**src/rtl/conv2_pkg.sv**
```systemverilog
// Shared constants and types for the conv2 stage: pixel width, feature-map geometry,
// window-line depth and the per-channel tap-vector type.
package conv2_pkg;
  localparam int DW        = 12;
  localparam int WIDTH     = 12;
  localparam int HEIGHT    = 12;
  localparam int TAP_DEPTH = 2*WIDTH + 3;
  localparam int NUM_CH    = 3;
  localparam int NUM_TAPS  = 9;
  localparam int COL_W     = $clog2(WIDTH);
  localparam int ROW_W     = $clog2(HEIGHT);

  typedef logic [NUM_TAPS-1:0][DW-1:0] win_t;

  // Line position of tap k (row k/3, col k%3) counted back from the newest pixel.
  function automatic int tap_idx(input int k);
    return (2 - k/3)*WIDTH + (2 - k%3);
  endfunction
endpackage

```
**src/rtl/conv2_line_shift.sv**
```systemverilog
// One channel's 2*WIDTH+3 pixel line; the nine 3x3 taps come straight off its flops.
module conv2_line_shift
  import conv2_pkg::*;
(
  input  logic          clk,
  input  logic          rst_n,
  input  logic          en,
  input  logic [DW-1:0] din,
  output win_t          taps
);
  logic [TAP_DEPTH-1:0][DW-1:0] sr;

  always_ff @(posedge clk or negedge rst_n) begin
    if (!rst_n)  sr <= '0;
    else if (en) sr <= {sr[TAP_DEPTH-2:0], din};
  end

  // sr[0] holds the most recently accepted pixel, so entry 2*WIDTH+2 is the window's top-left.
  for (genvar k = 0; k < NUM_TAPS; k++) begin : g_tap
    assign taps[k] = sr[tap_idx(k)];
  end
endmodule

```
**src/rtl/conv2_window_buf.sv**
```systemverilog
// Streaming 3x3 window generator for three channels: raster counters, window-valid
// decode and per-channel line shifters whose flops drive the taps directly.
module conv2_window_buf
  import conv2_pkg::*;
(
  input  logic                 clk,
  input  logic                 rst_n,
  input  logic                 valid_in,
  input  logic signed [DW-1:0] data_in1,
  input  logic signed [DW-1:0] data_in2,
  input  logic signed [DW-1:0] data_in3,
  output logic signed [DW-1:0] data_out1_0, data_out1_1, data_out1_2,
  output logic signed [DW-1:0] data_out1_3, data_out1_4, data_out1_5,
  output logic signed [DW-1:0] data_out1_6, data_out1_7, data_out1_8,
  output logic signed [DW-1:0] data_out2_0, data_out2_1, data_out2_2,
  output logic signed [DW-1:0] data_out2_3, data_out2_4, data_out2_5,
  output logic signed [DW-1:0] data_out2_6, data_out2_7, data_out2_8,
  output logic signed [DW-1:0] data_out3_0, data_out3_1, data_out3_2,
  output logic signed [DW-1:0] data_out3_3, data_out3_4, data_out3_5,
  output logic signed [DW-1:0] data_out3_6, data_out3_7, data_out3_8,
  output logic                 valid_out_buf
);
  logic [COL_W-1:0]                 col;
  logic [ROW_W-1:0]                 row;
  logic                             win_hit;
  logic [NUM_CH-1:0][DW-1:0]        din;
  logic [NUM_CH-1:0][NUM_TAPS-1:0][DW-1:0] taps;

  assign din     = {data_in3, data_in2, data_in1};
  assign win_hit = valid_in && (row >= ROW_W'(2)) && (col >= COL_W'(2));

  always_ff @(posedge clk or negedge rst_n) begin
    if (!rst_n) begin
      col           <= '0;
      row           <= '0;
      valid_out_buf <= 1'b0;
    end else begin
      valid_out_buf <= win_hit;
      if (valid_in) begin
        if (col == COL_W'(WIDTH-1)) begin
          col <= '0;
          row <= (row == ROW_W'(HEIGHT-1)) ? '0 : row + 1'b1;
        end else begin
          col <= col + 1'b1;
        end
      end
    end
  end

  for (genvar ch = 0; ch < NUM_CH; ch++) begin : g_ch
    conv2_line_shift u_line (
      .clk  (clk),
      .rst_n(rst_n),
      .en   (valid_in),
      .din  (din[ch]),
      .taps (taps[ch])
    );
  end

  assign data_out1_0 = taps[0][0];
  assign data_out1_1 = taps[0][1];
  assign data_out1_2 = taps[0][2];
  assign data_out1_3 = taps[0][3];
  assign data_out1_4 = taps[0][4];
  assign data_out1_5 = taps[0][5];
  assign data_out1_6 = taps[0][6];
  assign data_out1_7 = taps[0][7];
  assign data_out1_8 = taps[0][8];
  assign data_out2_0 = taps[1][0];
  assign data_out2_1 = taps[1][1];
  assign data_out2_2 = taps[1][2];
  assign data_out2_3 = taps[1][3];
  assign data_out2_4 = taps[1][4];
  assign data_out2_5 = taps[1][5];
  assign data_out2_6 = taps[1][6];
  assign data_out2_7 = taps[1][7];
  assign data_out2_8 = taps[1][8];
  assign data_out3_0 = taps[2][0];
  assign data_out3_1 = taps[2][1];
  assign data_out3_2 = taps[2][2];
  assign data_out3_3 = taps[2][3];
  assign data_out3_4 = taps[2][4];
  assign data_out3_5 = taps[2][5];
  assign data_out3_6 = taps[2][6];
  assign data_out3_7 = taps[2][7];
  assign data_out3_8 = taps[2][8];
endmodule

```
**config.mk**
```make
export PLATFORM = asap7
export DESIGN_NAME = conv2_window_buf
export DESIGN_NICKNAME = d
export VERILOG_FILES = /design/src/rtl/conv2_pkg.sv /design/src/rtl/conv2_line_shift.sv /design/src/rtl/conv2_window_buf.sv
export SDC_FILE = /design/constraint.sdc
export NUM_CORES = 1
export LEC_CHECK = 0
export ABC_AREA = 1
export BUFFER_PORTS_ARGS = -buffer_cell BUFx2_ASAP7_75t_R
export CORE_MARGIN = 2
export CORE_UTILIZATION = 45
export CORNER = TC
export DETAILED_ROUTE_END_ITERATION = 8
export MAX_ROUTING_LAYER = M5
export PLACE_DENSITY = 0.72
export SLEW_MARGIN = 10
export SYNTH_ARGS = -nofsm -noshare
export SYNTH_HDL_FRONTEND = slang
export SYNTH_SLANG_ARGS = --single-unit
```
**constraint.sdc**
```tcl
# times in ps, capacitances in fF
create_clock -name clk -period 210 [get_ports clk]
set_input_delay 0 -clock clk [delete_from_list [all_inputs] [get_ports clk]]
set_output_delay 0 -clock clk [all_outputs]
set_load 3 [all_outputs]
```
After elaboration in Yosys (flattened, before gate mapping)

Index checks and enable logic that the tools add are counted.

Magnitude comparators: 2
Mux-type cells: 2
Add/sub/neg operators: 2
Reduce and logical (&&, ||, !) cells: 3
Eq/ne operators: 2

Operators with widths:

| cell                                                                  | number |
|---|---|
| 4-bit by 1-bit adder with 4-bit output, second input constant         | 2 |
| 4-bit == test, second input constant                                  | 2 |
| 4-bit by 2-bit >= comparator with 1-bit output, second input constant | 2 |
| 4-bit 2-to-1 mux                                                      | 2 |
| 1-bit logical AND                                                     | 2 |
| 2-bit AND reduction                                                   | 1 |

Input port bits: 39
Word-level logic and storage cells: 95
Bits in registers: 981

Longest topological paths before layout

Gate-level depths: netlist of run 1.

Depth in word-level cells: 3
Depth in mapped cells: 6
Mapped depth without buffers: 6

Hierarchy

A second synthesis of run 1 with hierarchy kept.

Cells, all modules: 5418
Area, all modules: 756.090 um^2

Modules (own cells, without submodules):

| module           | times used | cells an instance | sequential area each (um^2) | area each (um^2) |
|---|---|---|---|---|
| conv2_line_shift | 3          | 1790              | 122.822                     | 249.580 |
| conv2_window_buf | 1          | 48                | 3.412                       | 7.348 |

Worst setup path before layout of run 1

No wires, ideal clock.

Path kind: reg-to-reg
Start point: register col[0]
End point: register row[0]
Period minus slack after synthesis: 210.1 ps
Buffers on the path: 0
Cell stages (with the launch flop): 5
Slack: -0.1 ps
Data arrival time: 191.2 ps
Cells stage by stage: DFFASRHQNx1 > NOR2x1 > NAND2x1 > NOR2x1 > XOR2x2

Longest elaborated chain between the ends: 2

RTL lines:

| what                          | RTL line               | text |
|---|---|---|
| start: declaration            | conv2_window_buf.sv:23 | `logic [COL_W-1:0] col;` |
| start signal: assignment      | conv2_window_buf.sv:44 | `col <= col + 1'b1;` |
| 4-bit == test                 | conv2_window_buf.sv:40 | `if (col == COL_W'(WIDTH-1)) begin` |
| 2-bit AND reduction (no line) | -                      |  |
| end signal: assignment        | conv2_window_buf.sv:42 | `row <= (row == ROW_W'(HEIGHT-1)) ? '0 : row + 1'b1;` |
| end: declaration              | conv2_window_buf.sv:24 | `logic [ROW_W-1:0] row;` |

No other way between the ends.
A chain may end at the register's enable or synchronous reset.

Worst setup path after layout of run 1

Start point: register g_ch[2].u_line.sr, in the netlist g_ch[2].u_line.taps[102]
End point: output port data_out3_8[6]

RTL lines:

| what                     | RTL line               | text |
|---|---|---|
| start: declaration       | conv2_line_shift.sv:11 | `logic [TAP_DEPTH-1:0][DW-1:0] sr;` |
| start signal: assignment | conv2_line_shift.sv:15 | `else if (en) sr <= {sr[TAP_DEPTH-2:0], din};` |
| end: declaration         | conv2_window_buf.sv:20 | `output logic signed [DW-1:0] data_out3_6, data_out3_7, data_out3_8,` |

No word-level cell between the ends.

==> results_dict.tcl, run 1 <==
set metrics [dict create \
    drive_gt1_share_pct 23.9 \
    tightest_slew_ps 219 \
    period_share_pct 110 \
    cts_tree "done" \
    io_buffers 363 \
    setup_violations 284 \
    final_area_um2 785 \
    cts-htree-levels 2 \
    grt_pass1_vias 36000 \
    clock-sinks 981 \
    cp_slowest_stage_delay_ps 71 \
    root_buffer "BUFx8" \
    drt-pass1-iter-count 4 \
    ios 364 \
    wl_m4_mm 1.34 \
    ys_seq_area_share_pct 58.2 \
    via_count 40400 \
    ant_nets 0 \
    wl_m3_mm 6.30 \
    crit_chain "INVx1 > BUFx3" \
    avgSynthCellArea_um2 0.145 \
    worstSetupPathType "reg2out" \
    p_per_area_nw_per_um2 17900 \
    start_kind "register" \
    dr.first_iter.drc_count 1472 \
    violations "negative setup slack" \
    hold_path.class "in2reg" \
    die-height_um 41.7 \
    crit_family "flip-flops" \
    grt_pass1_wl_mm 18.9 \
    fmax_mhz 4330 \
    fin_util_pct 56.0 \
    path_buf_inv 2 \
    rows 138 \
    gp_congestion 0.602 \
    grt_max_degree 129 \
    hold_slack_ps 12.1 \
    fin_crit_ps 231 \
    slew_headroom_pct 31.7 \
    finalWorstSetupSlack_ps -20.7 \
    place_ws_ps 4.67 \
    wl_per_cell_um 1.90 \
    p_leak_nw 552 \
    start_util_pct 45.6 \
    clockBufferDepth 3 \
    synth.distinct_cells 21 \
    core_area_um2 1400 \
    hpwl_mm 7.15 \
    hold_viol 0 \
    drv_slew 0 \
    die_x_um 41.7 \
    syn_area_um2 639 \
    overflow 0 \
    final_nets 6281 \
    cpMaxStageDelayCell "DFFASRHQNx1" \
    status "complete, but fails checks" \
    fillers 6044 \
    synth_warnings 1 \
    diodes 0 \
    die_area_um2 1740 \
    drv_cap 0 \
    finalClockSkew_ps 12.8 \
    critPathCaptureType "primary output" \
    grt_util_all_layers_pct 10.5 \
    synthCells 4405 \
    crit_arrival_ps 231 \
    crit_required_ps 210 \
    crit_fanout 2 \
    vdd_drop_max_v 0.0112 \
    wl_m2_mm 4.66 \
    area_growth_pct 22.8 \
    rsz0062_at_grt "yes" \
    routed_via_density 6.10 \
    mostFrequentLayoutCells "NOR2x1, DFFASRHQNx1, TIEHIx1" \
    cts.clk_slew.worst_paths_ps 21 \
    clk_latency_ps 112 \
    power_w 0.0140 \
    numCtsBuffers 53 \
    ys_ff_latch 981 \
    drt_wl_total_mm 12.6 \
    place_area_um2 679 \
    route.detailed.drc 0 \
]
==> what timing repair did <==
action	4_1_cts	5_1_grt
cloned	0	0
hold buffers	249	1
endpoints found under the hold margin	1573	1
pin swaps	0	0
gates resized for setup	431	19
setup buffers	430	199
setup endpoints to repair	325	353
==> through the flow <==
step / TNS, ps / cells
6_report: -1719 / 6630
5_1_grt: -6419 / 6630
4_1_cts: -4771 / 6437
3_5_place_dp: 0 / 5661
3_3_place_gp: 0 / 5661
2_1_floorplan: 0 / 5385
==> final cells by class <==
class | instances | area (um^2) | share of cell area, %
clock buffer | 82 | 21.2 | 2.70
clock inverter | 15 | 2.54 | 0.323
inverter | 908 | 40.6 | 5.17
multi-input combinational | 1974 | 173 | 22.1
sequential | 981 | 372 | 47.4
tap | 346 | 10.1 | 1.29
tie | 981 | 42.9 | 5.47
timing repair buffer | 1343 | 122 | 15.6
==> worst min-delay path: stages <==
cell	delay (ps)
BUFx2	15
BUFx2	18
BUFx2	17
BUFx2	17
BUFx2	17
BUFx2	17
AO21x1	19
BUFx2	18
==> state kept, by name, indices dropped and copies added (netlist names) <==
name / flops
g_ch.u_line.taps: 324
g_ch.u_line.sr: 648
col: 4
row: 4
valid_out_buf: 1
==> cell usage after synthesis, drive strengths merged <==
cell type,number,share of area [%]
AND2,2,0.027
AND3,3,0.041
AO21,974,13
AOI21,1,0.018
AOI211,1,0.027
BUF,541,8.4
DFFASRHQN,981,58
INV,908,6.2
NAND2,5,0.068
NAND3,2,0.071
NOR2,981,13
OAI21,2,0.037
TIEHI,1,0.0068
XNOR2,2,0.052
XOR2,1,0.025
==> layer usage <==
layer	share of wire (%)	up-vias	global-route usage, %
M7	0	-	-
M6	0	0	-
M5	2.3	0	1.25
M4	11	278	2.26
M3	50	2379	16.2
M2	37	22300	19.7
M1	-	15500	-
==> report_power, final <==
| group | total, W | internal (W) | leakage (nW) | switching (W) |
|---|---|---|---|---|
| registers | 0.00591 | 0.00527 | 154 | 0.000641 |
| clock network | 0.00412 | 0.00216 | 35.1 | 0.00196 |
| logic | 0.00402 | 0.00208 | 363 | 0.00194 |
==> kinds of logic (layout without fill, tap and decap cells) <==
kind of cell              Yosys count  in the layout  share of synthesized area [%]
buffers and inverters            1449           2348                           14.6
AOI/OAI and AO/OA                 978            978                           13.4
xor gates and xnor gates            3              3                         0.0776
other                               1            981                        0.00685
and+or+nand+nor                   993            993                           13.6
DFF                               981            981                           58.2
==> worst paths after layout <==
| path | startpoint | to | slack [ps] | depth (start not counted) |
|---|---|---|---|---|
| max | g_ch[2].u_line.taps[102] | data_out3_8[6] | -21 | 2 |
| min in group asynchronous | rst_n | g_ch[0].u_line.sr[262] | 24 | 6 |
| min reg2reg | g_ch[1].u_line.sr[194] | g_ch[1].u_line.sr[206] | 59 | 2 |
| min | data_in2[10] | g_ch[1].u_line.taps[106] | 12 | 8 |
| max in group asynchronous | rst_n | g_ch[1].u_line.sr[220] | 25 | 8 |
| max reg2reg | g_ch[2].u_line.taps[90] | g_ch[2].u_line.taps[78] | -1 | 8 |
Note: power is estimated with default switching activity, not from simulation.
==> run 2: changes to the inputs <==
--- a/config.mk
+++ b/config.mk
@@ -5,14 +5,13 @@
 export SDC_FILE = /design/constraint.sdc
 export NUM_CORES = 1
 export LEC_CHECK = 0
-export ABC_AREA = 1
 export BUFFER_PORTS_ARGS = -buffer_cell BUFx2_ASAP7_75t_R
 export CORE_MARGIN = 2
 export CORE_UTILIZATION = 45
 export CORNER = TC
 export DETAILED_ROUTE_END_ITERATION = 8
 export MAX_ROUTING_LAYER = M5
-export PLACE_DENSITY = 0.72
+export PLACE_DENSITY_LB_ADDON = 0.3
 export SLEW_MARGIN = 10
 export SYNTH_ARGS = -nofsm -noshare
 export SYNTH_HDL_FRONTEND = slang
==> constraint.sdc (replaced) <==
# times in ps, capacitances in fF
create_clock -name clk -period 190 [get_ports clk]
set_input_delay 0 -clock clk [delete_from_list [all_inputs] [get_ports clk]]
set_output_delay 0 -clock clk [all_outputs]
set_load 3 [all_outputs]
==> results_dict.tcl, run 2 <==
set metrics [dict create \
    cts_tree "done" \
    crit_arrival_ps 226 \
    rsz0062_at_grt "yes" \
    period_share_pct 119 \
    crit_required_ps 190 \
    fin_crit_ps 226 \
    wl_m4_mm 1.26 \
    route.detailed.drc 0 \
    grt_util_all_layers_pct 11.0 \
    clockBufferDepth 3 \
    synth_warnings 1 \
    via_count 38800 \
    overflow 0 \
    finalClockSkew_ps 12.5 \
    drt_wl_total_mm 12.4 \
    drv_slew 0 \
    die_x_um 41.1 \
    synth_top_area_cell "DFFASRHQNx1" \
    p_per_area_nw_per_um2 21100 \
    grt_pass1_wl_mm 19.0 \
    drive_gt1_share_pct 44.1 \
    ios 364 \
    vdd_drop_max_v 0.00980 \
    routed_via_density 6.43 \
    critPathCaptureType "primary output" \
    avgSynthCellArea_um2 0.163 \
    ant_nets 0 \
    clock-sinks 981 \
    area_growth_pct 26.2 \
    die-height_um 41.1 \
    cts.clk_slew.worst_paths_ps 19 \
    drv_cap 0 \
    synth.distinct_cells 18 \
    grt_pass1_vias 34800 \
    synthArstFlopShare_pct 100 \
    final_nets 5685 \
    ys_ff_latch 981 \
    wl_per_cell_um 2.06 \
    mostFrequentLayoutCells "DFFASRHQNx1, TIEHIx1, BUFx3" \
    crit_family "flip-flops" \
    drt-pass1-iter-count 4 \
    synthCells 3817 \
    tightest_slew_ps 176 \
    hold_viol 0 \
    core_area_um2 1360 \
    root_buffer "BUFx8" \
    setup_violations 335 \
    violations "negative setup slack" \
    slew_headroom_pct 44.9 \
    hpwl_mm 7.95 \
    cts-htree-levels 2 \
    hold_path.class "in2reg" \
    io_buffers 363 \
    rows 136 \
    wl_m3_mm 6.22 \
    syn_area_um2 621 \
    fmax_mhz 4430 \
    start_kind "register" \
    tns_ps -6895 \
    diodes 0 \
    crit_chain "INVx1 > BUFx3" \
    finalWorstSetupSlack_ps -35.5 \
    cp_slowest_stage_delay_ps 66 \
    synth_top_area_share_pct 59.9 \
    dr.first_iter.drc_count 861 \
    grt_max_degree 78 \
    hold_slack_ps 11.9 \
    wl_m2_mm 4.53 \
    ys.flop_type "DFFASRHQNx1" \
    status "complete, but fails checks" \
    largest_reg_flops 648 \
    start_util_pct 45.6 \
    crit_fanout 2 \
    clk_latency_ps 111 \
    yosysMostFrequentCell "DFFASRHQNx1" \
    numCtsBuffers 53 \
    path_buf_inv 2 \
    die_area_um2 1690 \
    gp_congestion 0.607 \
    top_register "g_ch.u_line.sr" \
    cpMaxStageDelayCell "DFFASRHQNx1" \
    worstSetupPathType "reg2out" \
    synth_area_leaders "DFFASRHQNx1, AOI21x1, AND2x2" \
    ys_seq_area_share_pct 59.9 \
    synth_commonest_cells "DFFASRHQNx1, AND2x2, AOI21x1" \
    p_leak_nw 665 \
]
-- run 2: cell types whose count changed in the layout (fill, tap and decap cells not counted), sizes merged, moves of 4 or more --
| cell | change |
|---|---|
| AOI21 | +575 |
| AND2 | +610 |
| OA21 | +362 |
| BUF | -9 |
| OR4 | +4 |
| INV | -575 |
| AO21 | -937 |
| NAND2 | +355 |
| NOR2 | -978 |
-- run 2: power breakdown --
group | internal, W | switching, W
Combinational | 0.00234 | 0.00202
Clock | 0.00230 | 0.00214
Sequential | 0.00702 | 0.000708
Total | 0.0117 | 0.00486
-- run 2: final cells by class --
| type | instances | area (um^2) |
|---|---|---|
| Multi-Input combinational cell | 1964 | 194 |
| Tap cell | 341 | 9.94 |
| Tie cell | 981 | 42.9 |
| Inverter | 331 | 16.0 |
| Timing Repair Buffer | 1334 | 126 |
| Fill cell | 6033 | 577 |
| Clock inverter | 15 | 1.88 |
| Clock buffer | 82 | 20.6 |
| Sequential cell | 981 | 372 |
-- run 2: through the flow --
step / util, % / cells / setup slack, ps / power [W] / cell area [um^2]
2_1_floorplan: - / 4797 / -13.9 / 0.0104 / 663
3_3_place_gp: 50.1 / 5132 / -12.1 / 0.0110 / 682
3_5_place_dp: 50.1 / 5132 / -10.0 / 0.0110 / 682
4_1_cts: 56.4 / 5847 / -41.5 / 0.0163 / 767
5_1_grt: 57.6 / 6029 / -51.7 / 0.0170 / 783
6_report: 57.6 / 6029 / -35.5 / 0.0165 / 783
-- run 2: logic make-up (layout without fill, tap and decap cells) --
logic type	Yosys count	in the layout	synth area share, %
and+or+nand+nor	982	982	13.9
DFF	981	981	59.9
AOI/OAI and AO/OA	979	979	17.4
buffers and inverters	871	1762	8.76
xor gates and xnor gates	3	3	0.0775
other	1	981	0.00705
-- run 2: path summary, 6_finish.rpt --
kind,startpoint,end,slack [ps],depth (start not counted)
max,g_ch[0].u_line.taps[16],data_out1_1[4],-36,2
min,valid_in,g_ch[0].u_line.taps[72],12,7
max in group asynchronous,rst_n,g_ch[2].u_line.sr[51],73,8
max reg2reg,col[1],row[1],-16,3
min reg2reg,g_ch[1].u_line.sr[247],g_ch[1].u_line.sr[247],56,1
min in group asynchronous,rst_n,g_ch[0].u_line.taps[104],16,7
-- run 2: timing repair --
action / 4_1_cts / 5_1_grt
endpoints found under the setup margin: 330 / 332
hold endpoints to repair: 1807 / 80
pin swaps: 5 / 2
hold buffers: 222 / 2
setup buffers: 396 / 183
-- run 2: worst min-delay path, delay by kind of cell --
kind                   cells  cell delay (ps)
AND/OR/NAND/NOR            1               11
AO/OA/AOI/OAI              1               15
buffers and inverters      5              103
-- run 2: per-layer routing --
metal | global-route usage (%) | part of all wire [%] | vias up
M5 | 1.83 | 3.3 | 0
M4 | 2.43 | 10 | 273
M7 | - | 0 | -
M3 | 16.7 | 50 | 2034
M6 | - | 0 | 0
M1 | - | - | 14300
M2 | 20.5 | 36 | 22200
